File: src/rtl/fp_result_packer_if.sv
// Valid/ready streams between the FP adder result and the packer.
// Master drives results in and takes packed words out.
interface fp_result_packer_if;
  logic        in_valid;
  logic        in_ready;
  logic        mode_fp;
  logic        res_sign;
  logic [7:0]  res_exp;
  logic [22:0] res_mant;
  logic        res_ovf;
  logic        res_unf;
  logic        res_inx;
  logic        out_valid;
  logic        out_ready;
  logic [31:0] out_data;
  logic        out_ovf;
  logic        out_unf;
  logic        out_inx;

  modport master (
    output in_valid, mode_fp, res_sign,
    output res_exp, res_mant,
    output res_ovf, res_unf, res_inx,
    output out_ready,
    input  in_ready, out_valid, out_data,
    input  out_ovf, out_unf, out_inx
  );

  modport slave (
    input  in_valid, mode_fp, res_sign,
    input  res_exp, res_mant,
    input  res_ovf, res_unf, res_inx,
    input  out_ready,
    output in_ready, out_valid, out_data,
    output out_ovf, out_unf, out_inx
  );
endinterface

File: src/rtl/fp_result_packer.sv
// FP result packer: SP/HP IEEE-754 packing, 2-entry skid, sticky flags.
// FP_PACK_NAN_EN: exp==255 with nonzero mantissa packs as quiet NaN.
module fp_result_packer #(
  parameter bit HP_ROUND = 1'b1
) (
  input  logic clk,
  input  logic rst,
  fp_result_packer_if.slave bus,
  input  logic clr_flags,
  output logic sticky_ovf,
  output logic sticky_unf,
  output logic sticky_inx
);

  typedef struct packed {
    logic [31:0] data;
    logic        ovf;
    logic        unf;
    logic        inx;
  } word_t;

  word_t       pk;
  word_t       mem [2];
  logic        rd_ptr;
  logic        wr_ptr;
  logic [1:0]  count;
  logic [1:0]  count_nxt;
  logic        in_ready_q;
  logic        push;
  logic        pop;
  logic [2:0]  sticky;
  logic        g;
  logic        s;
  logic        inc;
  logic [10:0] m11;
  logic [5:0]  e6;

  logic        sg;
  logic [7:0]  ex;
  logic [22:0] mt;
  assign sg = bus.res_sign;
  assign ex = bus.res_exp;
  assign mt = bus.res_mant;

  always_comb begin
    g   = mt[12];
    s   = |mt[11:0];
    inc = HP_ROUND & g & (s | mt[13]);
    m11 = {1'b0, mt[22:13]} + {10'd0, inc};
    // low 5 bits of exp-112 are exact over 113..142
    e6  = {1'b0, ex[4:0] - 5'd16}
        + {5'd0, m11[10]};
    pk      = '0;
    pk.ovf  = bus.res_ovf;
    pk.unf  = bus.res_unf;
    pk.inx  = bus.res_inx;
    if (bus.mode_fp) begin
      pk.data = {sg, ex, mt};
      if (ex == 8'hFF) begin
`ifdef FP_PACK_NAN_EN
        if (|mt) begin
          pk.data = {sg, 8'hFF, mt | 23'h400000};
          pk.ovf  = 1'b0;
        end else begin
          pk.data = {sg, 8'hFF, 23'd0};
        end
`else
        pk.data = {sg, 8'hFF, 23'd0};
`endif
      end
    end else if (ex == 8'd0) begin
      pk.data = {16'd0, sg, 15'd0};
`ifdef FP_PACK_NAN_EN
    end else if (ex == 8'hFF && |mt) begin
      pk.data = {16'd0, sg, 5'h1F, 10'h200};
      pk.ovf  = 1'b0;
`endif
    end else if (ex == 8'hFF || bus.res_ovf) begin
      pk.data = {16'd0, sg, 5'h1F, 10'd0};
      pk.ovf  = 1'b1;
    end else if (ex <= 8'd112) begin
      pk.data = {16'd0, sg, 15'd0};
      pk.unf  = 1'b1;
      pk.inx  = 1'b1;
    end else if (ex >= 8'd143) begin
      pk.data = {16'd0, sg, 5'h1F, 10'd0};
      pk.ovf  = 1'b1;
      pk.inx  = 1'b1;
    end else begin
      pk.inx = bus.res_inx | g | s;
      if (e6 == 6'd31) begin
        pk.data = {16'd0, sg, 5'h1F, 10'd0};
        pk.ovf  = 1'b1;
      end else begin
        pk.data = {16'd0, sg, e6[4:0], m11[9:0]};
      end
    end
  end

  assign push = bus.in_valid & in_ready_q;
  assign pop  = (count != 2'd0) & bus.out_ready;

  always_comb begin
    count_nxt = count;
    if (push & ~pop)
      count_nxt = count + 2'd1;
    else if (pop & ~push)
      count_nxt = count - 2'd1;
  end

  always_ff @(posedge clk or negedge rst) begin
    if (!rst) begin
      mem[0]     <= '0;
      mem[1]     <= '0;
      rd_ptr     <= 1'b0;
      wr_ptr     <= 1'b0;
      count      <= 2'd0;
      in_ready_q <= 1'b1;
      sticky     <= 3'd0;
    end else begin
      if (push) begin
        mem[wr_ptr] <= pk;
        wr_ptr      <= ~wr_ptr;
      end
      if (pop)
        rd_ptr <= ~rd_ptr;
      count      <= count_nxt;
      in_ready_q <= (count_nxt != 2'd2);
      // clear first so a same-cycle word still lands
      if (clr_flags)
        sticky <= push ? {pk.ovf, pk.unf, pk.inx}
                       : 3'd0;
      else if (push)
        sticky <= sticky
                | {pk.ovf, pk.unf, pk.inx};
    end
  end

  assign bus.in_ready  = in_ready_q;
  assign bus.out_valid = (count != 2'd0);
  assign bus.out_data  = mem[rd_ptr].data;
  assign bus.out_ovf   = mem[rd_ptr].ovf;
  assign bus.out_unf   = mem[rd_ptr].unf;
  assign bus.out_inx   = mem[rd_ptr].inx;

  assign sticky_ovf = sticky[2];
  assign sticky_unf = sticky[1];
  assign sticky_inx = sticky[0];

endmodule

File: src/flat_wrapper.sv
// flat-port wrapper written by rule: the top's interface ports become plain ports
module fp_result_packer_flat 
#(
  parameter bit HP_ROUND = 1'b1
)
  (clk, rst, clr_flags, sticky_ovf, sticky_unf, sticky_inx, bus_in_valid, bus_mode_fp, bus_res_sign, bus_res_exp, bus_res_mant, bus_res_ovf, bus_res_unf, bus_res_inx, bus_out_ready, bus_in_ready, bus_out_valid, bus_out_data, bus_out_ovf, bus_out_unf, bus_out_inx);
  fp_result_packer_if bus_i ();
  input  logic clk;
  input  logic rst;
  input  logic clr_flags;
  output logic sticky_ovf;
  output logic sticky_unf;
  output logic sticky_inx;
  input wire logic [$bits(bus_i.in_valid)-1:0] bus_in_valid;
  input wire logic [$bits(bus_i.mode_fp)-1:0] bus_mode_fp;
  input wire logic [$bits(bus_i.res_sign)-1:0] bus_res_sign;
  input wire logic [$bits(bus_i.res_exp)-1:0] bus_res_exp;
  input wire logic [$bits(bus_i.res_mant)-1:0] bus_res_mant;
  input wire logic [$bits(bus_i.res_ovf)-1:0] bus_res_ovf;
  input wire logic [$bits(bus_i.res_unf)-1:0] bus_res_unf;
  input wire logic [$bits(bus_i.res_inx)-1:0] bus_res_inx;
  input wire logic [$bits(bus_i.out_ready)-1:0] bus_out_ready;
  output wire logic [$bits(bus_i.in_ready)-1:0] bus_in_ready;
  output wire logic [$bits(bus_i.out_valid)-1:0] bus_out_valid;
  output wire logic [$bits(bus_i.out_data)-1:0] bus_out_data;
  output wire logic [$bits(bus_i.out_ovf)-1:0] bus_out_ovf;
  output wire logic [$bits(bus_i.out_unf)-1:0] bus_out_unf;
  output wire logic [$bits(bus_i.out_inx)-1:0] bus_out_inx;
  assign bus_i.in_valid = bus_in_valid;
  assign bus_i.mode_fp = bus_mode_fp;
  assign bus_i.res_sign = bus_res_sign;
  assign bus_i.res_exp = bus_res_exp;
  assign bus_i.res_mant = bus_res_mant;
  assign bus_i.res_ovf = bus_res_ovf;
  assign bus_i.res_unf = bus_res_unf;
  assign bus_i.res_inx = bus_res_inx;
  assign bus_i.out_ready = bus_out_ready;
  assign bus_in_ready = bus_i.in_ready;
  assign bus_out_valid = bus_i.out_valid;
  assign bus_out_data = bus_i.out_data;
  assign bus_out_ovf = bus_i.out_ovf;
  assign bus_out_unf = bus_i.out_unf;
  assign bus_out_inx = bus_i.out_inx;
  fp_result_packer #(.HP_ROUND(HP_ROUND)) u_core (.clk(clk), .rst(rst), .bus(bus_i), .clr_flags(clr_flags), .sticky_ovf(sticky_ovf), .sticky_unf(sticky_unf), .sticky_inx(sticky_inx));
endmodule
File: config.mk
export PLATFORM = ihp-sg13g2
export DESIGN_NAME = fp_result_packer_flat
export DESIGN_NICKNAME = d
export VERILOG_FILES = /design/src/rtl/fp_result_packer_if.sv /design/src/rtl/fp_result_packer.sv /design/src/flat_wrapper.sv
export SDC_FILE = /design/constraint.sdc
export NUM_CORES = 1
export LEC_CHECK = 0
export BUFFER_PORTS_ARGS = -buffer_cell sg13g2_buf_2
export CORE_ASPECT_RATIO = 0.9
export CORE_MARGIN = 35
export CORE_UTILIZATION = 36
export DETAILED_ROUTE_END_ITERATION = 8
export SLEW_MARGIN = 20
export SYNTH_ARGS = -nofsm -noshare
export SYNTH_HDL_FRONTEND = slang
export SYNTH_SLANG_ARGS = --single-unit
File: constraint.sdc
create_clock -name clk -period 3.66 [get_ports clk]
set_clock_uncertainty 0.05 [all_clocks]
set_input_delay 0.549 -clock clk [delete_from_list [all_inputs] [get_ports clk]]
set_output_delay 0.549 -clock clk [all_outputs]
set_load 0.1 [all_outputs]
File: ihp-sg13g2_excerpts/config.mk
# Some lines of ihp-sg13g2/config.mk
# The design's config.mk overrides what is set with ?=.
export DONT_USE_CELLS += \
sg13g2_lgcp_1 \
sg13g2_sighold \
sg13g2_slgcp_1 \
sg13g2_dfrbp_2
export MIN_ROUTING_LAYER    ?= Metal2
export MAX_ROUTING_LAYER    ?= Metal5
File: ihp-sg13g2_excerpts/tech.lef
# Some lines of ihp-sg13g2/lef/sg13g2_tech.lef
LAYER Metal2
  TYPE ROUTING ;
  DIRECTION VERTICAL ;
  PITCH 0.48 ;
  WIDTH 0.20 ;
END Metal2
LAYER Metal3
  TYPE ROUTING ;
  DIRECTION HORIZONTAL ;
  PITCH 0.42 ;
  WIDTH 0.20 ;
END Metal3
LAYER Metal4
  TYPE ROUTING ;
  DIRECTION VERTICAL ;
  PITCH 0.48 ;
  WIDTH 0.20 ;
END Metal4
LAYER Metal5
  TYPE ROUTING ;
  DIRECTION HORIZONTAL ;
  PITCH 0.42 ;
  WIDTH 0.20 ;
END Metal5
# Some lines of ihp-sg13g2/lef/sg13g2_stdcell.lef
SITE CoreSite
  CLASS CORE ;
  SIZE 0.48 BY 3.78 ;
END CoreSite
File: ihp-sg13g2_excerpts/setRC.tcl
# Some lines of ihp-sg13g2/setRC.tcl
# Resistance in kohm and capacitance in pF, per um of wire. Final timing uses extracted values instead.
set_layer_rc -layer Metal2 -resistance 2.53519E-03 -capacitance 1.69121E-04
set_layer_rc -layer Metal3 -resistance 1.54329E-03 -capacitance 1.82832E-04
set_layer_rc -layer Metal4 -resistance 6.31424E-04 -capacitance 1.66454E-04
set_layer_rc -layer Metal5 -resistance 6.84051E-04 -capacitance 8.57431E-05
set_wire_rc -signal -resistance 2.07259E-03 -capacitance 1.73072E-04
set_wire_rc -clock -resistance 2.48603E-03 -capacitance 1.44812E-04
File: ihp-sg13g2_excerpts/cells.lib
/* Parts of the Liberty data used for synthesis and timing (excerpt, values as in the source). It
   holds, for a selection of cell families, the type with the most instances after synthesis. Some
   cells of the worst setup path after layout are included. Delay tables are given for some arcs of
   that path, cut to the rows and columns near its slews and loads. Where several tables fit an
   arc's edges, the slowest sets its delay; tables that set no delay on this path are left out. The
   other tables are samples, cut to their first index points. Everything else is left out. */
/* ihp-sg13g2/lib/sg13g2_stdcell_typ_1p20V_25C.lib */
library (sg13g2_stdcell_typ_1p20V_25C) {
  delay_model : table_lookup;
  capacitive_load_unit (1,pf);
  leakage_power_unit : "1pW";
  time_unit : "1ns";
  voltage_unit : "1V";
  nom_temperature : 25;
  nom_voltage : 1.2;
  operating_conditions (sg13g2_stdcell_typ_1p20V_25C) {
    process : 1;
    temperature : 25;
    voltage : 1.2;
  }
  power_lut_template (POWER_7x7ds1) {
    variable_1 : input_transition_time;
    variable_2 : total_output_net_capacitance;
  }
  lu_table_template (TIMING_DELAY_7x7ds1) {
    variable_1 : input_net_transition;
    variable_2 : total_output_net_capacitance;
  }
  power_lut_template (passive_POWER_7x1ds1) {
    variable_1 : input_transition_time;
  }
  cell (sg13g2_buf_1) {
    area : 7.2576;
    pin (X) {
      direction : "output";
      function : "A";
      max_capacitance : 0.3;
      timing () {
        related_pin : "A";
        timing_sense : positive_unate;
        timing_type : combinational;
        cell_rise (TIMING_DELAY_7x7ds1) {
          index_1 ("0.0186, 0.0966, 0.174, 0.3294");
          index_2 ("0.039, 0.0648, 0.108, 0.18");
          values ( \
            "0.158891, 0.230819, 0.350969, 0.551218", \
            "0.192875, 0.26469, 0.385024, 0.585176", \
            "0.214343, 0.286279, 0.406452, 0.606907", \
            "0.246186, 0.317797, 0.437829, 0.63809" \
          );
        }
      }
    }
    pin (A) {
      direction : "input";
      capacitance : 0.00226339;
    }
  }
  cell (sg13g2_buf_2) {
    area : 9.072;
    pin (X) {
      direction : "output";
      function : "A";
      max_capacitance : 0.6;
      timing () {
        related_pin : "A";
        timing_sense : positive_unate;
        timing_type : combinational;
        cell_fall (TIMING_DELAY_7x7ds1) {
          index_1 ("0.0186, 0.0966");
          index_2 ("0.0468, 0.078, 0.1296");
          values ( \
            "0.122568, 0.157706, 0.215185", \
            "0.160149, 0.195372, 0.252816" \
          );
        }
      }
    }
    pin (A) {
      direction : "input";
      capacitance : 0.00261926;
    }
  }
  cell (sg13g2_dfrbpq_1) {
    area : 48.9888;
    cell_leakage_power : 510.516;
    pin (Q) {
      direction : "output";
      function : "IQ";
      max_capacitance : 0.3;
      timing () {
        related_pin : "CLK";
        timing_sense : non_unate;
        timing_type : rising_edge;
        cell_rise (TIMING_DELAY_7x7ds1) {
          index_1 ("0.0186, 0.0966, 0.174");
          index_2 ("0.001, 0.0234");
          values ( \
            "0.156312, 0.221556", \
            "0.193883, 0.259702", \
            "0.219552, 0.28525" \
          );
        }
      }
    }
    pin (CLK) {
      direction : "input";
      capacitance : 0.00276968;
      internal_power () {
        rise_power (passive_POWER_7x1ds1) {
          index_1 ("0.0186, 0.0966");
          values ( \
            "0.0110468, 0.0106605" \
          );
        }
      }
    }
    pin (D) {
      direction : "input";
      capacitance : 0.00141962;
    }
    pin (RESET_B) {
      direction : "input";
      capacitance : 0.00508666;
    }
    ff (IQ,IQN) {
      clear : "RESET_B'";
      clocked_on : "CLK";
      next_state : "D";
    }
  }
  cell (sg13g2_mux2_1) {
    area : 18.144;
    cell_leakage_power : 246.339;
    pin (X) {
      direction : "output";
      function : "(!S*A0)+(S*A1)";
      max_capacitance : 0.3;
      timing () {
        related_pin : "S";
        timing_sense : negative_unate;
        timing_type : combinational;
        when : "(A0 * !A1)";
        cell_fall (TIMING_DELAY_7x7ds1) {
          index_1 ("0.174, 0.3294, 0.6408");
          index_2 ("0.001, 0.0234, 0.039");
          values ( \
            "0.193266, 0.259153, 0.295551", \
            "0.223782, 0.289763, 0.326061", \
            "0.268417, 0.334422, 0.370815" \
          );
        }
      }
    }
    pin (A0) {
      direction : "input";
      capacitance : 0.00278055;
    }
    pin (A1) {
      direction : "input";
      capacitance : 0.00288461;
    }
    pin (S) {
      direction : "input";
      capacitance : 0.00505031;
    }
  }
  cell (sg13g2_nand2_1) {
    area : 7.2576;
    cell_leakage_power : 81.2456;
    pin (Y) {
      direction : "output";
      function : "!(A*B)";
      max_capacitance : 0.3;
    }
    pin (A) {
      direction : "input";
      capacitance : 0.00288593;
    }
    pin (B) {
      direction : "input";
      capacitance : 0.00297812;
    }
  }
  cell (sg13g2_o21ai_1) {
    area : 9.072;
    cell_leakage_power : 126.64;
    pin (Y) {
      direction : "output";
      function : "!((A1+A2)*B1)";
      max_capacitance : 0.3;
      internal_power () {
        related_pin : "B1";
        rise_power (POWER_7x7ds1) {
          index_1 ("0.0186, 0.0966, 0.174");
          index_2 ("0.001, 0.0234, 0.039");
          values ( \
            "0.00172614, 0.00224959, 0.00224182", \
            "0.00156982, 0.00200902, 0.00204874", \
            "0.00172095, 0.00186158, 0.00200056" \
          );
        }
      }
    }
    pin (A1) {
      direction : "input";
      capacitance : 0.00337155;
    }
    pin (A2) {
      direction : "input";
      capacitance : 0.0033406;
    }
    pin (B1) {
      direction : "input";
      capacitance : 0.00320963;
    }
  }
}
-- Word level (Yosys, flattened, before mapping)
Cells that the tools add are included.
- flip-flop bits (word level): 78
- order comparisons: 5
- mux-type cells: 26
- reduce and logical (&&, ||, !) cells: 6
- bitwise operators: 15
- equality and inequality tests: 3
- add/sub/neg operators: 5
- operators by type and width (kind ; number):
    two-way mux 35 bit ; 4
    bitwise mux 70 bit ; 1
    two-way mux 15 bit ; 3
    demux 35 bit (select 1 bit) ; 1
    two-way mux 16 bit ; 2
    two-way mux 32 bit ; 1
    two-way mux 31 bit ; 1
    two-way mux 3 bit ; 5
    OR reduction 12 bit ; 1
    adder 10 x 1 -> 11 bit ; 1
    equality test 8 bit (second input constant) ; 1
    greater-or-equal comparator 8 bit (second input constant) ; 1
    less-or-equal comparator 8 x 7 -> 1 bit (second input constant) ; 1
    logical NOT 8 bit ; 1
    adder 5 x 1 -> 6 bit ; 1
    equality test 6 x 5 -> 1 bit (second input constant) ; 1
    two-way mux 2 bit ; 3
    AND 1 bit ; 5
    two-way mux 1 bit ; 5
    subtractor 5 bit (second input constant) ; 1
    greater-or-equal comparator 2 bit (second input constant) ; 2
    inverter 1 bit ; 4
    inverter 1 -> 2 bit ; 2
    nonzero test 2 bit ; 2
    other kinds (8) ; 10

-- Logic depth before layout (Yosys ltp)
- depth after elaboration: 15
- gate-level depth with buffers: 7

-- Least setup slack after synthesis
Ideal clock, no wire load.
- path type: flip-flop to output port
- from: register u_core.rd_ptr
- to: output bus_out_inx
- buffers on the path: 2
- stages on the path, launching flop included: 4
- data required time: 3.061 ns
- arrival time: 1.304 ns
- slack: 1.757 ns
- path through: dfrbpq_1 > buf_1 > buf_1 > o21ai_1
- longest elaborated chain between the ends: 4
- RTL lines (what ; RTL line ; text):
    start: declaration ; fp_result_packer.sv:24 ; logic rd_ptr;
    start signal: assignment ; fp_result_packer.sv:126 ; rd_ptr <= ~rd_ptr;
    inverter 1 -> 2 bit (implied by the code) ; fp_result_packer.sv:144 ; assign bus.out_inx = mem[rd_ptr].inx;
    two-way mux 35 bit (3 in a row) ; n/a ;
    end: declaration ; flat_wrapper.sv:28 ; output wire logic [$bits(bus_i.out_inx)-1:0] bus_out_inx;
No other way between the ends. The select of a mux whose other input is x is not followed.

-- Final worst setup path
- from: register u_core.rd_ptr
- to: output bus_out_data[9]
- longest elaborated chain between the ends: 4
- RTL lines (what ; RTL line ; text):
    inverter 1 -> 2 bit (implied by the code) ; fp_result_packer.sv:141 ; assign bus.out_data = mem[rd_ptr].data;
    two-way mux 35 bit (implied by the code) (3 in a row) ; fp_result_packer.sv:141 ;
    end: declaration ; flat_wrapper.sv:25 ; output wire logic [$bits(bus_i.out_data)-1:0] bus_out_data;
No other way between the ends. The select of a mux whose other input is x is not followed.

-- Cells and area after synthesis, for the excerpt's cell types
- cells by type (library cell ; number ; area of all instances (sq um)):
    nand2_1 ; 81 ; 587.9
    o21ai_1 ; 80 ; 725.8
    dfrbpq_1 ; 78 ; 3821.1
    mux2_1 ; 40 ; 725.8
    buf_1 ; 28 ; 203.2
    buf_2 ; 2 ; 18.1
    types not in the excerpt (25) ; 144 ; 1567.4
    all cells ; 453 ; 7649.2

-- Worst setup path after layout, arc by arc
Loads are pin plus wire capacitance. Wire resistance can move a delay away from a plain table lookup.
- path type: flip-flop to output port
- launch clock arrival: 0.2864 ns
- arc by arc (library cell ; arc ; edge in and out ; input wire delay (ns) ; slew at the input (ns) ; load (pF) ; cell delay (ns)):
    dfrbpq_1 ; CLK -> Q ; rise -> rise ; 0.0000 ; 0.0266 ; 0.0069 ; 0.1775
    buf_1 ; A -> X ; rise -> rise ; 0.0001 ; 0.0385 ; 0.0492 ; 0.1956
    buf_1 ; A -> X ; rise -> rise ; 0.0009 ; 0.2051 ; 0.0658 ; 0.2938
    mux2_1 ; S -> X ; rise -> fall ; 0.0023 ; 0.2718 ; 0.0057 ; 0.2264
    buf_2 ; A -> X ; fall -> fall ; 0.0001 ; 0.0419 ; 0.1048 ; 0.1972
- arrival time: 1.3824 ns
- data required time: 3.0610 ns
- slack: 1.6786 ns

==> results.md <==
- Outcome: finished, violations left
- Failing checks: max-fanout violations
- Relative slew margins: 0.833
- Post-synth top area cell: dfrbpq_1
- #FFs+latches synth: 78
- Syn_nets: 494
- Crit start category: register
- Cells after DPL: 540
- Num rows: 35
- IO Count: 81
- Final hold vios: 0
- Vias: 3,615
- Synth Instances: 453
- Clock-pin slew on the worst setup and hold paths: 0.03 ns
- GR Util All Layers: 0.0526
- Prevailing post-synth register cell: dfrbpq_1
- Global-route wire length before repair: 27.4 mm
- Top-count cell post-synth: nand2_1
- Post-CTS sizing: 0
- Fin. max-slew vios: 0
- Finished Cell Area: 0.00914 sq mm
- Crit path capture type: primary output
- RSZ-0062 raised after global routing: no
- Final worst-path cycle share: 0.541
- Worst endpoint required time: 3.06 ns
- Leak: 752 nW
- Reg-to-Reg Start: u_core.bus.in_ready
- N_diodes: 0
- Max VDD drop: 0.00624 V
- Routability cong.: 0.526
- Synth Warn #: 1
- Clock latency on the worst-skew pair: 0.29 ns
- Die W: 224 microns
- Std-Cell Core Area: 0.0203 sq mm
- Via density: 6.47
- Largest net degree at the start of global routing: 17
- WL final: 18.5 mm
- # Max-Cap Violations: 0
- Fin worst setup slack: 1.68 ns
- Worst setup path startpoint: u_core.rd_ptr
- Final ANT Viol Nets: 0
- Initial antenna violation count: 0
- Sequential-to-total area share from yosys stat: 0.500
- Setup Fix Bufs, Post-CTS: 0
- Root buffer cell: buf_8
- Setup TNS: 0 ns
- Wirelength per Cell: 33.2 microns
- Slew @ Worst Pin: 0.418 ns
- Htree depth: 4
- Setup CP Type: register to primary output
- DP Worst Slack: 1.61 ns
- # Taps: 0
- CTS buffer count: 17
- Remaining global-route overflow: 0
- CTS Hold Bufs: 0
- Iter 0 DRT Violations: 192
- Die area: 0.0466 sq mm
- Vias in the first global route: 3,752
- Pwr Density: 502 mW/mm^2
- Initial core utilization: 0.376
- Post-Syn Area: 0.00765 sq mm
- CTS tree: built
- Die height: 208 microns
- Fraction of layout cells with a size suffix above 1: 0.177
- Max Clk Rate: 0.505 GHz
- Worst-path maximum fanout: 8
- Final min period: 1.98 ns
- Filler Cells Inserted: 1,236
- Top cells by count, synth: nand2_1 (81), o21ai_1 (80), dfrbpq_1 (78), mux2_1 (40), buf_1 (28)
- Worst Hold Launch: u_core.mem[19]
- Layout Nets: 600
- Data arrival, critical path: 1.38 ns
- Area share of the largest cell type after synthesis: 0.500
- # port buffers: 80
- Class of the worst hold path: register to register
- Dpl hpwl: 15.2 mm
- Syn Area/Cell: 16.9 sq um
- Clock Tree Buf Depth: 2
- Yosys cell types: 31
- Max-fanout violation count: 1
- Synth area leaders: dfrbpq_1 (50%), mux2_1 (9.5%), o21ai_1 (9.5%)
- Fin cells: 559
- Num Clock Sinks: 78
- DRC viols: 0
- Pre-antenna DRT Iters: 4
- Final setup viols: 0
- Placed inst area: 0.00838 sq mm
- Area delta synth->final: 19.4%
[power breakdown]
part           internal [mW]  switching, mW
logic                  0.503           1.37
registers               1.66          0.120
clock network          0.654          0.274
total                   2.82           1.77
[through the flow]
stage / utilization / total power, mW / hold WS, ns
finish: 0.450 / 4.58 / 0.232
global route: 0.450 / 4.80 / 0.244
CTS: 0.450 / 4.64 / 0.234
detailed placement: 0.412 / 3.70 / 0.226
global placement: 0.412 / 3.67 / 0.221
floorplan: - / 3.24 / 0.212
[flip-flops by register name, indices dropped and copies added (netlist names)]
signal	cells
u_core.mem	70
u_core.sticky	3
u_core.count	2
u_core.bus.in_ready	1
u_core.rd_ptr	1
u_core.wr_ptr	1
[kinds of logic after synthesis]
| kind of cell | count (synthesis) | synth area share |
|---|---|---|
| buf+inv | 44 | 0.0460 |
| simple gates | 145 | 0.159 |
| mux | 41 | 0.0975 |
| compound gates | 129 | 0.167 |
| xor+xnor | 16 | 0.0304 |
| flops | 78 | 0.500 |
[cell type report]
cell class,instances,area [sq um],area share
clock inverter,2,10.9,0.00119
sequential,78,3820,0.418
inverter,9,49.0,0.00536
timing repair buffer,122,1030,0.113
clock buffer,17,749,0.0820
multi-input combinational,331,3480,0.380
[worst max-delay path, cell delays in order, from the launching register on]
cell and delay, ns:
dfrbpq_1 0.18, buf_1 0.20, buf_1 0.29, mux2_1 0.23, buf_2 0.20
[worst paths after layout]
kind | depth (start not counted) | end | slack [ns]
min in group asynchronous | 1 | u_core.mem[8] | 0.42
setup reg to reg | 6 | u_core.mem[44] | 2.00
hold reg to reg | 2 | u_core.mem[19] | 0.23
setup / recovery | 4 | bus_out_data[9] | 1.68
hold / removal | 2 | u_core.mem[19] | 0.23
max in group asynchronous | 4 | u_core.mem[23] | 2.36
[layout by cell type (no fill, tap or decap)]
master / count
nor4_1: 7
a21oi_1: 17
nor3_1: 5
nor4_2: 1
nand3b_1: 2
and4_1: 3
nand2_1: 81
nand4_1: 5
buf_16: 16
buf_8: 1
nor2b_1: 3
mux2_2: 1
or2_1: 2
a22oi_1: 7
nand3_1: 8
or4_1: 1
xor2_1: 5
dfrbpq_1: 78
xnor2_1: 11
buf_2: 80
a21o_1: 21
a221oi_1: 4
and2_1: 4
or3_1: 1
and3_1: 3
nand2b_1: 3
inv_1: 11
nor2_1: 16
o21ai_1: 80
mux2_1: 40
buf_1: 42
[routing by layer]
layer	wire, microns	track usage	part of all wire	up-vias
Metal5	0	0	0	-
Metal4	415	0.00207	0.022	0
Metal3	8640	0.0881	0.47	63
Metal2	9480	0.125	0.51	1693
Metal1	-	-	-	1859
No activity file was read; power rests on OpenSTA's default activity.
